===== src/rtl/hazard_ctrl.sv =====
// rtl/hazard_ctrl.sv - pipeline hazard, forwarding and halt-drain controller
//
// Purpose:
//   Hazard and sequencing control for a 16-bit 5-stage core (IF/ID/EX/MEM/WB).
//   A two-entry scoreboard (EX, MEM) tracks in-flight writers. From it and the
//   decoded ID instruction the block raises stall/flush/bubble/freeze controls,
//   registers the EX-stage forwarding selects, and sequences the halt drain.
//
// Ports:
//   clk, rst_n                  clock, asynchronous active-low reset
//   id_valid                    ID holds a real instruction
//   id_rs, id_rt                ID source registers
//   id_rs_used, id_rt_used      ID reads the corresponding source
//   id_rd, id_wr_en             ID destination register and its write enable
//   id_is_load, id_halt         ID is a load / is HLT
//   ex_br_taken                 branch resolved taken in EX this cycle
//   mem_busy                    data memory not ready, whole pipeline holds
//   pc_stall, ifid_stall        hold PC / hold IF/ID
//   ifid_flush, idex_bubble     NOP into IF/ID / NOP into ID/EX
//   pipe_freeze                 hold ID/EX, EX/MEM, MEM/WB
//   fwd_a_sel, fwd_b_sel        EX operand source: 00 regfile, 01 EX/MEM, 10 MEM/WB
//   halted                      core has fully halted
module hazard_ctrl #(
  parameter int REG_AW    = 4,
  parameter int DRAIN_CYC = 3,
  parameter int ZERO_REG  = 1
) (
  input  logic              clk,
  input  logic              rst_n,
  input  logic              id_valid,
  input  logic [REG_AW-1:0] id_rs,
  input  logic [REG_AW-1:0] id_rt,
  input  logic              id_rs_used,
  input  logic              id_rt_used,
  input  logic [REG_AW-1:0] id_rd,
  input  logic              id_wr_en,
  input  logic              id_is_load,
  input  logic              id_halt,
  input  logic              ex_br_taken,
  input  logic              mem_busy,
  output logic              pc_stall,
  output logic              ifid_stall,
  output logic              ifid_flush,
  output logic              idex_bubble,
  output logic              pipe_freeze,
  output logic [1:0]        fwd_a_sel,
  output logic [1:0]        fwd_b_sel,
  output logic              halted
);

  localparam int CW = (DRAIN_CYC > 1) ? $clog2(DRAIN_CYC) : 1;

  typedef enum logic [1:0] {
    ST_RUN    = 2'd0,
    ST_DRAIN  = 2'd1,
    ST_HALTED = 2'd2
  } state_t;

  state_t            state_q, state_d;
  logic [CW-1:0]     cnt_q, cnt_d;

  logic              sb_ex_valid_q, sb_ex_valid_d;
  logic [REG_AW-1:0] sb_ex_rd_q, sb_ex_rd_d;
  logic              sb_ex_wr_q, sb_ex_wr_d;
  logic              sb_ex_load_q, sb_ex_load_d;
  logic              sb_mem_valid_q, sb_mem_valid_d;
  logic [REG_AW-1:0] sb_mem_rd_q, sb_mem_rd_d;
  logic              sb_mem_wr_q, sb_mem_wr_d;
  logic              sb_mem_load_q, sb_mem_load_d;

  logic [1:0]        fwd_a_q, fwd_a_d;
  logic [1:0]        fwd_b_q, fwd_b_d;

  function automatic logic match(input logic [REG_AW-1:0] src, input logic used,
                                 input logic v, input logic wr,
                                 input logic [REG_AW-1:0] rd);
    logic zero_blk;
    zero_blk = (ZERO_REG != 0) && (rd == '0);
    return v && wr && used && (rd == src) && !zero_blk;
  endfunction

  logic m_ex_rs, m_ex_rt, m_mem_rs, m_mem_rt;
  logic load_use, halt_go, squash, enter_ex;

  assign m_ex_rs  = match(id_rs, id_rs_used, sb_ex_valid_q, sb_ex_wr_q, sb_ex_rd_q);
  assign m_ex_rt  = match(id_rt, id_rt_used, sb_ex_valid_q, sb_ex_wr_q, sb_ex_rd_q);
  assign m_mem_rs = match(id_rs, id_rs_used, sb_mem_valid_q, sb_mem_wr_q, sb_mem_rd_q);
  assign m_mem_rt = match(id_rt, id_rt_used, sb_mem_valid_q, sb_mem_wr_q, sb_mem_rd_q);

  assign load_use = id_valid & sb_ex_load_q & (m_ex_rs | m_ex_rt);

  // HLT only commits when it actually leaves ID this cycle.
  assign halt_go  = (state_q == ST_RUN) & id_valid & id_halt &
                    ~mem_busy & ~ex_br_taken & ~load_use;

  // Anything that turns the ID slot into a NOP keeps it out of the scoreboard.
  assign squash   = idex_bubble | ifid_flush;
  assign enter_ex = id_valid & ~squash;

  // FSM: state register (also holds scoreboard and forwarding flops)
  always_ff @(posedge clk or negedge rst_n) begin
    if (!rst_n) begin
      state_q        <= ST_RUN;
      cnt_q          <= '0;
      sb_ex_valid_q  <= 1'b0;
      sb_ex_rd_q     <= '0;
      sb_ex_wr_q     <= 1'b0;
      sb_ex_load_q   <= 1'b0;
      sb_mem_valid_q <= 1'b0;
      sb_mem_rd_q    <= '0;
      sb_mem_wr_q    <= 1'b0;
      sb_mem_load_q  <= 1'b0;
      fwd_a_q        <= 2'b00;
      fwd_b_q        <= 2'b00;
    end else begin
      state_q        <= state_d;
      cnt_q          <= cnt_d;
      sb_ex_valid_q  <= sb_ex_valid_d;
      sb_ex_rd_q     <= sb_ex_rd_d;
      sb_ex_wr_q     <= sb_ex_wr_d;
      sb_ex_load_q   <= sb_ex_load_d;
      sb_mem_valid_q <= sb_mem_valid_d;
      sb_mem_rd_q    <= sb_mem_rd_d;
      sb_mem_wr_q    <= sb_mem_wr_d;
      sb_mem_load_q  <= sb_mem_load_d;
      fwd_a_q        <= fwd_a_d;
      fwd_b_q        <= fwd_b_d;
    end
  end

  // FSM: next-state
  always_comb begin
    state_d = state_q;
    cnt_d   = cnt_q;
    case (state_q)
      ST_RUN: begin
        if (halt_go) begin
          state_d = ST_DRAIN;
          cnt_d   = CW'(DRAIN_CYC - 1);
        end
      end
      ST_DRAIN: begin
        if (!mem_busy) begin
          if (cnt_q == '0) state_d = ST_HALTED;
          else             cnt_d   = cnt_q - CW'(1);
        end
      end
      default: ;
    endcase
  end

  // Scoreboard shift and registered forwarding selects; both hold on freeze.
  always_comb begin
    sb_ex_valid_d  = sb_ex_valid_q;
    sb_ex_rd_d     = sb_ex_rd_q;
    sb_ex_wr_d     = sb_ex_wr_q;
    sb_ex_load_d   = sb_ex_load_q;
    sb_mem_valid_d = sb_mem_valid_q;
    sb_mem_rd_d    = sb_mem_rd_q;
    sb_mem_wr_d    = sb_mem_wr_q;
    sb_mem_load_d  = sb_mem_load_q;
    fwd_a_d        = fwd_a_q;
    fwd_b_d        = fwd_b_q;
    if (!mem_busy) begin
      sb_mem_valid_d = sb_ex_valid_q;
      sb_mem_rd_d    = sb_ex_rd_q;
      sb_mem_wr_d    = sb_ex_wr_q;
      sb_mem_load_d  = sb_ex_load_q;
      sb_ex_valid_d  = enter_ex;
      sb_ex_rd_d     = id_rd;
      sb_ex_wr_d     = id_wr_en;
      sb_ex_load_d   = id_is_load;
      // EX match is checked first so the youngest producer wins.
      fwd_a_d = !enter_ex ? 2'b00 : m_ex_rs ? 2'b01 : m_mem_rs ? 2'b10 : 2'b00;
      fwd_b_d = !enter_ex ? 2'b00 : m_ex_rt ? 2'b01 : m_mem_rt ? 2'b10 : 2'b00;
    end
  end

  // FSM: outputs. Held at 0 while reset is asserted regardless of inputs.
  always_comb begin
    pc_stall    = 1'b0;
    ifid_stall  = 1'b0;
    ifid_flush  = 1'b0;
    idex_bubble = 1'b0;
    pipe_freeze = 1'b0;
    halted      = 1'b0;
    if (rst_n) begin
      if (mem_busy) begin
        pipe_freeze = 1'b1;
        pc_stall    = 1'b1;
        ifid_stall  = 1'b1;
      end else if (ex_br_taken) begin
        ifid_flush  = 1'b1;
        idex_bubble = 1'b1;
      end else if (load_use) begin
        pc_stall    = 1'b1;
        ifid_stall  = 1'b1;
        idex_bubble = 1'b1;
      end
      // Once HLT has left ID, fetch stays shut until reset.
      if (state_q != ST_RUN) begin
        pc_stall   = 1'b1;
        ifid_flush = 1'b1;
      end
      halted = (state_q == ST_HALTED);
    end
  end

  assign fwd_a_sel = fwd_a_q;
  assign fwd_b_sel = fwd_b_q;

endmodule


===== config.mk =====
export PLATFORM = asap7
export DESIGN_NAME = hazard_ctrl
export DESIGN_NICKNAME = d
export VERILOG_FILES = /design/src/rtl/hazard_ctrl.sv
export SDC_FILE = /design/constraint.sdc
export NUM_CORES = 1
export LEC_CHECK = 0
export BUFFER_PORTS_ARGS = -buffer_cell BUFx4_ASAP7_75t_R
export CORE_UTILIZATION = 45
export CORNER = BC
export CTS_BUF_LIST = BUFx8_ASAP7_75t_R BUFx16f_ASAP7_75t_R
export CTS_CLUSTER_SIZE = 24
export DETAILED_ROUTE_END_ITERATION = 7
export GPL_ROUTABILITY_DRIVEN = 0
export PLACE_DENSITY = 0.71
export SYNTH_ARGS = -nofsm -noshare
export SYNTH_HDL_FRONTEND = slang
export SYNTH_SLANG_ARGS = --single-unit

===== constraint.sdc =====
# times in ps, capacitances in fF
create_clock -name clk -period 200 [get_ports clk]
set_input_delay 10 -clock clk [delete_from_list [all_inputs] [get_ports clk]]
set_output_delay 10 -clock clk [all_outputs]
set_load 10 [all_outputs]

=== After elaboration in Yosys (flattened, before gate mapping) ===
Index checks and enable logic that the tools add are counted.
W data, S select, Z words.

* Logic and storage cells: 90
* Input port bits: 22
* Flip-flop bits (word level): 21

* Multiplexer cells: 30
* Eq/ne operators: 10
* Bitwise operators: 14
* Reduce and logical (&&, ||, !) cells: 24
* $add $sub $neg: 1

{| class="wikitable"
|+ Operators with widths
! cell !! count
|-
| $mux W2 || 12
|-
| $eq A4 B4 Y1 || 4
|-
| $mux W1 || 16
|-
| $logic_and A1 B1 Y1 || 14
|-
| $and A1 B1 Y1 || 8
|-
| $logic_not A4 Y1 || 2
|-
| $ne A2 B2 Y1 const B || 4
|-
| $pmux W2 S2 || 2
|-
| $reduce_and A4 Y1 || 2
|-
| $logic_not A2 Y1 || 2
|-
| $not A1 Y1 || 4
|-
| $reduce_bool A2 Y1 || 2
|-
| $eq A2 B1 Y1 const B || 1
|-
| $eq A2 B2 Y1 const B || 1
|-
| $logic_not A1 Y1 || 2
|-
| $or A1 B1 Y1 || 2
|-
| $sub A2 B1 Y2 const B || 1
|}

=== Logic depth before layout (Yosys ltp) ===
Gate-level depths: netlist of the first run.

* Word-level depth: 14
* Depth in mapped cells: 6
* Mapped depth without buffers: 6

=== Least setup slack after synthesis of the first run ===
No wires, ideal clock.

* Path kind: reg2out
* From: register sb_ex_rd_q[0]
* To: output port pc_stall
* Buffers on the path: 0
* Data required time: 190.0 ps
* Cell stages (with the launch flop): 6
* Path slack: -24.4 ps
* Data arrival time: 214.4 ps
* Cell sequence: DFFASRHQNx1 > AND4x2 > NOR3x2 > OA211x2 > AO21x1 > AO21x1

* Longest elaborated chain between the ends: 10
* Elaborated cells on any way between the ends: 15

{| class="wikitable"
|+ Ends and longest elaborated chain
! item !! line !! RTL
|-
| start, declared || 63 || <nowiki>logic [REG_AW-1:0] sb_ex_rd_q, sb_ex_rd_d;</nowiki>
|-
| start signal, assigned || 119 || <nowiki>sb_ex_rd_q <= sb_ex_rd_d;</nowiki>
|-
| $eq A4 B4 Y1 or $logic_not A4 Y1 (tied branches) || 79, 78 ||
|-
| $logic_and A1 B1 Y1 or $logic_not A1 Y1 (tied branches) || 79 || <nowiki>return v && wr && used && (rd == src) && !zero_blk;</nowiki>
|-
| $logic_and A1 B1 Y1 || 79 ||
|-
| $or A1 B1 Y1 * || 90 || <nowiki>assign load_use = id_valid & sb_ex_load_q & (m_ex_rs | m_ex_rt);</nowiki>
|-
| $and A1 B1 Y1 * || 90 ||
|-
| $mux W1 * || 195 || <nowiki>end else if (load_use) begin</nowiki>
|-
| $mux W1 * || 192 || <nowiki>end else if (ex_br_taken) begin</nowiki>
|-
| $mux W1 * || 188 || <nowiki>if (mem_busy) begin</nowiki>
|-
| $mux W1 * || 201 || <nowiki>if (state_q != ST_RUN) begin</nowiki>
|-
| $mux W1 * || 187 || <nowiki>if (rst_n) begin</nowiki>
|-
| end, declared || 41 || <nowiki>output logic pc_stall,</nowiki>
|}

Mark *: on every way between the ends. The rest lies on a longest branch, timed or not.

=== Worst setup path in the final report of the first run ===
* From: register sb_ex_rd_q[1]
* To: output port idex_bubble

* Longest elaborated chain between the ends: 9
* Elaborated cells on any way between the ends: 14

{| class="wikitable"
|+ Ends and longest elaborated chain
! item !! line !! RTL
|-
| $eq A4 B4 Y1 or $logic_not A4 Y1 (tied branches) || 79, 78 ||
|-
| $logic_and A1 B1 Y1 or $logic_not A1 Y1 (tied branches) || 79 ||
|-
| $logic_and A1 B1 Y1 || 79 ||
|-
| $or A1 B1 Y1 * || 90 ||
|-
| $and A1 B1 Y1 * || 90 ||
|-
| $mux W1 * || 195 ||
|-
| $mux W1 * || 192 ||
|-
| $mux W1 * || 188 ||
|-
| $mux W1 * || 187 ||
|-
| end, declared || 44 || <nowiki>output logic idex_bubble,</nowiki>
|}

Marks and branches as above.

==> impl_metrics.py, run 1 <==
metrics = {
    "setup_path": {
        "crit_type": "flop to output port",
        "r2r_start": "sb_ex_rd_q[1]",
        "reg2reg_depth": 8,
        "crit_arrival_ps": 217,
        "ff2ff_setup_slack_ps": -15,
        "startpoint_type": "flop",
        "cp-startpoint": "sb_ex_rd_q[1]",
        "r2r_end": "fwd_a_sel[1]",
        "crit_chain": "XOR2x2 -> AND5x2 -> OA211x2 -> BUFx3 -> OA21x2 -> BUFx6f",
        "crit_slowest_cell": "DFFASRHQNx1",
        "cp_max_fo": 4,
        "endpoint_kind": "output port",
        "worst_path_largest_cell_delay_ps": 53,
        "required_ps": 190,
        "worstSetupEndpoint": "idex_bubble",
    },
    "sta": {
        "rsz0062_at_grt": "yes",
        "finalHoldViolations": 0,
        "tightest_slew_ps": 73.2,
        "finClkSkew_ps": 1.79,
        "fmax_ghz": 4.41,
        "relSlewSlack_pct": 77.1,
        "period_share_pct": 113,
        "setup_viol": 8,
        "fin_ws_ps": -26.5,
        "finalSetupTns_ps": -116,
        "finalWorstPathRequiredPeriod_ps": 227,
        "slew_viol_final": 0,
    },
    "clock_network": {
        "clk_latency_ps": 35,
        "cts.sinks": 21,
        "cts_tree": "done",
        "cts_made_buffers": 3,
        "clkTransAtPathRegs_ps": 13,
        "cts.htree.levels": 1,
        "cts_buffer_depth": 2,
        "cts-root-buf": "BUFx8",
    },
    "hold_path": {
        "hp-class": "primary input to flop",
    },
    "die": {
        "fp.dieW_um": 8.50,
        "die_area_um2": 72.3,
        "initial_core_util_pct": 47.7,
        "rows": 23,
        "core-area_um2": 39.9,
        "io_pins": 32,
        "fp.dieH_um": 8.50,
    },
    "synth": {
        "synth_top_area_share_pct": 41.8,
        "yosys.area.top_type": "DFFASRHQNx1",
        "netlist_top_cells_area": "DFFASRHQNx1 (42%), XOR2x2 (13%), AO21x1 (5.5%)",
        "ys_seq_elements": 21,
        "synth.cells.most_frequent": "DFFASRHQNx1 (21), INVx1 (21), XOR2x2 (16)",
        "ys_warn_count": 1,
        "synth_flop_cell": "DFFASRHQNx1",
        "syn_area_um2": 19.0,
        "async_flop_share_pct": 100,
        "syn_inst": 132,
        "synth.distinct_cells": 23,
        "syn_avg_cell_area_um2": 0.144,
        "ys_seq_area_share_pct": 41.8,
    },
    "detailed_routing": {
        "vias": 1408,
        "drt_pass1_iterations": 2,
        "via_per_inst": 5.68,
        "antenna_left": 0,
        "drtIter0Drc": 25,
        "drc_errors": 0,
        "drt_wl_total_um": 383,
        "wl_per_cell_um": 1.54,
    },
    "pwr": {
        "p_per_area_mw_per_mm2": 19500,
        "ir_drop_v": 0.00571,
        "p_total_w": 0.000518,
        "p_leak_nw": 14.8,
    },
    "job": {
        "cap_violations": 0,
    },
    "placed_design": {
        "port_buffers": 31,
        "place_ws_ps": -1.70,
        "dp_hpwl_um": 301,
        "dpl_cell_area_um2": 24.7,
    },
    "layout": {
        "fin_util_pct": 66.4,
        "area_growth_pct": 39.1,
        "design_area_um2": 26.5,
        "n_fill_cell": 220,
        "antennaDiodeCount": 0,
        "nNetsFinal": 225,
        "drive_gt1_share_pct": 48.0,
    },
    "run_status": {
        "violations": "negative setup slack",
        "status": "finished with violations",
    },
    "global_routing": {
        "grt_max_degree": 27,
        "grt-ovfl-total": 0,
        "grt_pass1_wl_um": 621,
        "grt_usage_pct": 7.13,
        "first_global_vias": 1400,
    },
}
-- layout make-up --
class	count	area [um^2]	area share, %
Clock inverter	1	0.0583	0.220
Inverter	21	0.919	3.47
Tap cell	46	1.34	5.06
Tie cell	21	0.919	3.47
Sequential cell	21	7.96	30.0
Clock buffer	3	0.525	1.98
Multi-Input combinational cell	85	9.91	37.4
Timing Repair Buffer	50	4.86	18.3
-- registers in the layout (all words and copies together), names as in the netlist --
signal	flops
cnt_q	2
fwd_a_sel	2
fwd_b_sel	2
sb_ex_load_q	1
sb_ex_rd_q	4
sb_ex_valid_q	1
sb_ex_wr_q	1
sb_mem_rd_q	4
sb_mem_valid_q	1
sb_mem_wr_q	1
state_q	2
-- what timing repair did --
| item | in CTS | in global routing |
|---|---|---|
| gates cloned | 0 | 0 |
| pin swaps | 5 | 12 |
| setup buffers | 4 | 1 |
| hold buffers | 8 | 0 |
| endpoints found under the hold margin | 27 | 0 |
| setup endpoints to repair | 3 | 10 |
| resized for setup | 5 | 1 |
-- layout by cell type (no fill, tap or decap) --
master | netlist | final
AND4x1 | 2 | 2
NAND2x1 | 10 | 9
OAI21x1 | 3 | 3
OA211x2 | 1 | 1
BUFx2 | 4 | 8
INVx2 | 0 | 1
AO21x2 | 0 | 2
AND3x1 | 3 | 3
INVx1 | 21 | 21
NOR3x2 | 1 | 1
NOR2x1 | 1 | 1
AOI21x1 | 1 | 1
NAND2x2 | 0 | 1
AND4x2 | 1 | 1
BUFx8 | 0 | 3
OR3x1 | 4 | 4
BUFx3 | 0 | 10
XOR2x2 | 16 | 16
AO21x1 | 12 | 10
AND5x2 | 2 | 2
OR4x1 | 1 | 1
BUFx6f | 0 | 3
AND5x1 | 2 | 2
TIEHIx1 | 1 | 21
OA21x2 | 8 | 8
DFFASRHQNx1 | 21 | 21
AO32x1 | 3 | 3
BUFx4 | 0 | 29
AND2x2 | 11 | 11
AO22x1 | 3 | 3
-- critical path, delay by kind of cell, from the launching register on --
kind	cells	cell delay [ps]
AOI/OAI and AO/OA	2	37
xor gates and xnor gates	1	30
buffers and inverters	2	30
DFF	1	53
and+or+nand+nor	1	30
-- stage by stage --
stage	std cells	hold slack [ps]
finish	248	3.39
global route	248	3.46
CTS	247	3.89
detailed placement	231	19.0
global placement	231	19.2
floorplan	152	-6.90
-- power breakdown --
group	total [W]	switching (W)	leakage [nW]	internal, W
registers	0.000188	0.0000300	2.39	0.000158
logic	0.000207	0.0000987	11.9	0.000108
clock network	0.000123	0.0000529	0.489	0.0000698
-- per-layer routing --
layer / share of wire (%) / wire, um / GRT usage, %
M2: 34 / 131 / 14.4
M7: 0 / 0 / 0
M4: 8.9 / 34 / 2.38
M6: 0 / 0 / 0
M5: 5.5 / 21 / 2.81
M3: 51 / 195 / 15.1
-- cells by family (layout without fill, tap and decap cells) --
logic type / Yosys count / count (layout) / synth area share (%)
AOI/OAI and AO/OA: 31 / 31 / 16.8
xor gates and xnor gates: 16 / 16 / 13.5
buffers and inverters: 25 / 75 / 6.36
DFF: 21 / 21 / 41.8
other: 1 / 21 / 0.230
and+or+nand+nor: 38 / 38 / 21.4
-- worst min-delay path by stage --
stage / start / to / slack (ps) / cells past startpoint
5_1_grt: id_rd[2] / sb_ex_rd_q[2] / 3 / 3
3_3_place_gp: rst_n / fwd_b_sel[0] / 19 / 1
6_report: id_rd[0] / sb_ex_rd_q[0] / 3 / 3
4_1_cts: id_rd[2] / sb_ex_rd_q[2] / 4 / 3
2_1_floorplan: rst_n / cnt_q[0] / -7 / 0
3_5_place_dp: rst_n / fwd_b_sel[0] / 19 / 1
Power figures use the tool's default switching activity.
==> run 2: changes to the inputs <==
==> config.mk (replaced) <==
export PLATFORM = asap7
export DESIGN_NAME = hazard_ctrl
export DESIGN_NICKNAME = d
export VERILOG_FILES = /design/src/rtl/hazard_ctrl.sv
export SDC_FILE = /design/constraint.sdc
export NUM_CORES = 1
export LEC_CHECK = 0
export BUFFER_PORTS_ARGS = -buffer_cell BUFx4_ASAP7_75t_R
export CORE_UTILIZATION = 25
export CORNER = BC
export CTS_CLUSTER_SIZE = 24
export DETAILED_ROUTE_END_ITERATION = 7
export GPL_ROUTABILITY_DRIVEN = 0
export PLACE_DENSITY = 0.47
export SYNTH_ARGS = -nofsm -noshare
export SYNTH_HDL_FRONTEND = slang
export SYNTH_SLANG_ARGS = --single-unit
==> run 2 against run 1 <==
  * Largest cell class unchanged
  * Register-to-register slack improved by 7 ps
  * Hold slack improved by 4.1 ps
  * Flip-flop and latch count unchanged
  * The run still ends with negative setup slack unresolved
  * Clock-buffer cell count increased by 1
  * Total power decreased by 3.3%
  * Fmax decreased by 2.1%
  * Wire length increased by 1.3%
  * Utilization decreased by 30 points
  * Critical path type unchanged
==> impl_metrics.py, run 2 (synthesis gave the netlist of run 1 again) <==
metrics = {
    "placed_design": {
        "dp_hpwl_um": 318,
        "dpl_cell_area_um2": 25.0,
        "port_buffers": 31,
    },
    "sta": {
        "relSlewSlack_pct": 87.9,
        "finalSetupTns_ps": -108,
        "fmax_ghz": 4.32,
        "finalHoldViolations": 0,
        "fin_ws_ps": -31.3,
        "setup_viol": 7,
        "rsz0062_at_grt": "yes",
        "slew_viol_final": 0,
        "period_share_pct": 116,
        "tightest_slew_ps": 38.8,
        "finalWorstPathRequiredPeriod_ps": 231,
        "finClkSkew_ps": 3.04,
    },
    "die": {
        "io_pins": 32,
        "fp.dieW_um": 10.7,
        "initial_core_util_pct": 25.3,
        "core-area_um2": 75.1,
        "fp.dieH_um": 10.7,
        "die_area_um2": 115,
        "rows": 32,
    },
    "global_routing": {
        "grt-ovfl-total": 0,
        "first_global_vias": 1390,
        "grt_usage_pct": 4.43,
        "grt_pass1_wl_um": 635,
        "grt_max_degree": 17,
    },
    "layout": {
        "drive_gt1_share_pct": 49.8,
        "n_fill_cell": 404,
        "antennaDiodeCount": 0,
        "area_growth_pct": 43.7,
        "layout_commonest_cell": "BUFx4",
        "nNetsFinal": 232,
        "design_area_um2": 27.4,
        "largestRegisters": "sb_ex_rd_q: 4 flops, sb_mem_rd_q: 4 flops",
        "final_cell_mix": "BUFx4 (28), INVx1 (21), DFFASRHQNx1 (21), TIEHIx1 (21), BUFx2 (19)",
        "fin_util_pct": 36.4,
    },
    "clock_network": {
        "cts.sinks": 21,
        "clkTransAtPathRegs_ps": 29,
        "cts_tree": "done",
        "clk_latency_ps": 35,
        "cts-root-buf": "BUFx2",
        "cts.htree.levels": 1,
        "cts_buffer_depth": 2,
        "cts_made_buffers": 3,
    },
    "detailed_routing": {
        "drt_pass1_iterations": 2,
        "via_per_inst": 5.19,
        "drc_errors": 0,
        "drtIter0Drc": 12,
        "wl_per_cell_um": 1.42,
        "vias": 1416,
        "antenna_left": 0,
        "drt_wl_total_um": 388,
    },
    "pwr": {
        "p_per_area_mw_per_mm2": 18300,
        "pwr-share-clk_pct": 21.2,
        "ir_drop_v": 0.00471,
        "p_leak_nw": 14.7,
        "combPwrFrac_pct": 41.5,
        "switching_power_w": 0.000179,
        "p_int_w": 0.000321,
        "switching_share_pct": 35.8,
        "seq_power_share_pct": 37.3,
    },
    "run_status": {
        "violations": "negative setup slack",
        "status": "finished with violations",
    },
    "setup_path": {
        "startpoint_type": "flop",
        "endpoint_kind": "output port",
        "cp_max_fo": 4,
        "crit_type": "flop to output port",
        "required_ps": 190,
        "crit_arrival_ps": 221,
    },
    "hold_path": {
        "hp-class": "primary input to flop",
    },
    "job": {
        "cap_violations": 0,
    },
}
## run 2: timing repair
item | in CTS | in global routing
hold buffers | 13 | 3
hold endpoints to repair | 33 | 3
pin swaps | 7 | 6
setup buffers | 5 | 1
resized for setup | 7 | 0
setup endpoints to repair | 3 | 8
## run 2: path summary, 6_finish.rpt
path | startpoint | endpoint | slack [ps] | depth (start not counted)
setup / recovery | sb_ex_rd_q[2] | idex_bubble | -31 | 6
setup reg to reg | sb_ex_rd_q[1] | cnt_q[0] | -8 | 7
min in group asynchronous | rst_n | sb_ex_rd_q[3] | 12 | 4
hold / removal | id_rt_used | fwd_b_sel[1] | 7 | 3
max in group asynchronous | rst_n | sb_ex_wr_q | 172 | 4
hold reg to reg | cnt_q[1] | cnt_q[1] | 41 | 1
## run 2: worst max-delay path, stage by stage, from the launching register on
cell         delay (ps)
DFFASRHQNx1          56
XOR2x2               30
AND5x2               30
OA211x2              22
BUFx3                15
OA21x2               16
BUFx6f               16
## run 2: cell type report
type	instances	area [um^2]	area share, %
sequential	21	7.96	29.1
timing repair buffer	57	5.34	19.5
tie	21	0.919	3.36
multi-input combinational	85	9.91	36.2
clock buffer	4	0.452	1.65
tap	64	1.87	6.82
inverter	21	0.919	3.36
## run 2: power groups by stage
stage          Sequential (W)  Clock [W]  Combinational (W)
2_1_floorplan        0.000191          0           0.000143
3_3_place_gp         0.000191          0           0.000196
3_5_place_dp         0.000191          0           0.000195
4_1_cts              0.000187   0.000107           0.000207
5_1_grt              0.000189   0.000112           0.000217
6_report             0.000187   0.000106           0.000208
## run 2: per-layer routing
layer	global-route usage (%)	vias to the layer above	wire, um
M5	2.14	0	21
M1	-	570	-
M7	0	-	0
M2	9.44	781	151
M4	0.974	22	17
M3	9.07	43	197
M6	0	0	0
## run 2: through the flow
step	hold WS [ps]	instances	total power [W]	setup WS [ps]
floorplan	-6.90	152	0.000334	-1.67
global placement	19.8	247	0.000387	-0.484
detailed placement	19.8	247	0.000386	-1.98
CTS	0.268	269	0.000501	-31.8
global route	6.68	273	0.000519	-37.6
finish	7.45	273	0.000500	-31.3
==> run 3: changes to the inputs <==
--- a/config.mk
+++ b/config.mk
@@ -5,13 +5,16 @@
 export SDC_FILE = /design/constraint.sdc
 export NUM_CORES = 1
 export LEC_CHECK = 0
+export ABC_AREA = 0
 export BUFFER_PORTS_ARGS = -buffer_cell BUFx4_ASAP7_75t_R
 export CORE_UTILIZATION = 25
 export CORNER = BC
 export CTS_CLUSTER_SIZE = 24
 export DETAILED_ROUTE_END_ITERATION = 7
 export GPL_ROUTABILITY_DRIVEN = 0
+export GPL_TIMING_DRIVEN = 0
 export PLACE_DENSITY = 0.47
+export SLEW_MARGIN = 20
 export SYNTH_ARGS = -nofsm -noshare
 export SYNTH_HDL_FRONTEND = slang
 export SYNTH_SLANG_ARGS = --single-unit
==> run 3 against run 2 <==
  * Sequential share of layout area is 0.36 points higher
  * Setup slack worse by 2.1 ps
  * Wire length is 2.3% higher
  * The run still ends with negative setup slack unresolved
  * Utilization is 0.45 points lower
  * Critical path type unchanged
  * Total power is 1.4% lower
  * Register-to-register slack worse by 8 ps
  * Cell area is 1.2% lower
==> impl_metrics.py, run 3 (synthesis gave the netlist of run 1 again) <==
metrics = {
    "run_status": {
        "status": "finished with violations",
        "violations": "negative setup slack",
    },
    "detailed_routing": {
        "drt_wl_total_um": 397,
        "antenna_left": 0,
        "drc_errors": 0,
        "drtIter0Drc": 18,
        "vias": 1375,
        "via_per_inst": 5.13,
        "wl_per_cell_um": 1.48,
        "drt_pass1_iterations": 3,
    },
    "pwr": {
        "p_leak_nw": 14.6,
        "p_total_w": 0.000493,
        "p_per_area_mw_per_mm2": 18300,
        "ir_drop_v": 0.00352,
    },
    "sta": {
        "finClkSkew_ps": 3.29,
        "fin_ws_ps": -33.5,
        "setup_viol": 8,
        "finalHoldViolations": 0,
        "slew_viol_final": 0,
        "finalWorstPathRequiredPeriod_ps": 233,
        "rsz0062_at_grt": "yes",
        "relSlewSlack_pct": 77.6,
        "tightest_slew_ps": 71.8,
        "fmax_ghz": 4.28,
        "period_share_pct": 117,
    },
    "layout": {
        "nNetsFinal": 227,
        "largestRegisters": "sb_ex_rd_q: 4 flops, sb_mem_rd_q: 4 flops",
        "n_fill_cell": 387,
        "multi_input_area_um2": 9.91,
        "regArea_um2": 7.96,
        "final_cell_mix": "BUFx4 (27), INVx1 (21), DFFASRHQNx1 (21), TIEHIx1 (21), BUFx2 (19)",
        "area_growth_pct": 42.0,
        "fin_util_pct": 36.0,
        "layout_commonest_cell": "BUFx4",
        "antennaDiodeCount": 0,
        "final_cells": 268,
        "drive_gt1_share_pct": 48.5,
    },
    "global_routing": {
        "grtUsagem2_pct": 9.86,
        "grt_usage_pct": 4.43,
        "m4_usage_pct": 1.01,
        "grt-ovfl-total": 0,
        "first_global_vias": 1355,
        "use_m3_pct": 8.84,
        "grt_pass1_wl_um": 633,
        "grt_max_degree": 22,
        "busiest_layer": "M2",
    },
    "hold_path": {
        "holdPathEnd": "sb_ex_load_q",
        "hp-class": "primary input to flop",
        "min_path_cells": 3,
        "hold_start": "id_is_load",
    },
    "setup_path": {
        "startpoint_type": "flop",
        "r2r_end": "fwd_a_sel[1]",
        "crit_type": "flop to output port",
        "endpoint_kind": "output port",
        "r2r_start": "sb_ex_rd_q[0]",
        "crit_arrival_ps": 223,
        "required_ps": 190,
        "cp_max_fo": 4,
        "ff2ff_setup_slack_ps": -16,
        "cp-startpoint": "sb_ex_rd_q[2]",
        "reg2reg_depth": 8,
    },
    "job": {
        "cap_violations": 0,
    },
    "placed_design": {
        "dp.cells": 246,
        "port_buffers": 30,
        "dp_hpwl_um": 310,
    },
    "die": {
        "die_area_um2": 115,
        "fp.dieW_um": 10.7,
        "core-area_um2": 75.1,
        "rows": 32,
        "fp.dieH_um": 10.7,
        "io_pins": 32,
        "initial_core_util_pct": 25.3,
    },
    "clock_network": {
        "cts_buffer_depth": 2,
        "cts.htree.levels": 1,
        "clk_latency_ps": 36,
        "clkTransAtPathRegs_ps": 29,
        "cts_tree": "done",
        "cts-root-buf": "BUFx2",
        "cts_made_buffers": 3,
        "cts.sinks": 21,
    },
}
-- run 3: cell types whose count changed in the layout (fill, tap and decap cells not counted) --
cell    delta
BUFx6f     +2
BUFx3      -6
BUFx4      -1
-- run 3: worst max-delay path, stage by stage (launching register included) --
cell and delay (ps):
DFFASRHQNx1 56, XOR2x2 30, AND5x2 30, OA211x2 23, AO21x2 17, AO21x2 13
BUFx6f 16
-- run 3: metrics by stage --
stage	TNS, ps	hold WS (ps)	setup slack (ps)	area, um^2
CTS	-172	0.230	-36.0	26.8
finish	-154	1.10	-33.5	27.0
global placement	-4.38	19.9	-4.38	24.9
detailed placement	-5.49	19.5	-5.49	24.9
global route	-218	0.187	-40.9	27.0
floorplan	-1.67	-6.90	-1.67	19.9
-- run 3: how the worst max path moves through the flow --
stage          cells past startpoint  slack [ps]       end
2_1_floorplan                      5          -2  pc_stall
3_3_place_gp                       6          -4  pc_stall
3_5_place_dp                       6          -5  pc_stall
4_1_cts                            6         -36  pc_stall
5_1_grt                            6         -41  pc_stall
6_report                           6         -33  pc_stall
-- run 3: cell type report --
type	count	share of cell area (%)
plain buffers	4	1.08
clock buffers	4	1.67
inverters	21	3.40
multi-input cells	85	36.7
flip-flops and latches	21	29.4
well taps	64	6.90
tie cells	21	3.40
repair buffers	48	17.4
-- run 3: per-layer routing --
metal	share of wire, %	routed length, um
M6	0	0
M4	4.3	17
M2	41	162
M7	0	0
M3	49	195
M5	5.5	22
-- run 3: repair_timing --
item                       4_1_cts  5_1_grt
hold endpoints to repair        27        0
pin swaps                        9       12
setup buffers                    4        2
gates resized for setup          8        2
setup endpoints to repair        6       11
hold buffers                    12        0
-- run 3: power breakdown --
part	switching [W]	leakage, nW	total [W]	internal, W
combinational	0.0000910	11.8	0.000194	0.000104
sequential	0.0000348	2.39	0.000192	0.000157
clock	0.0000527	0.359	0.000107	0.0000544
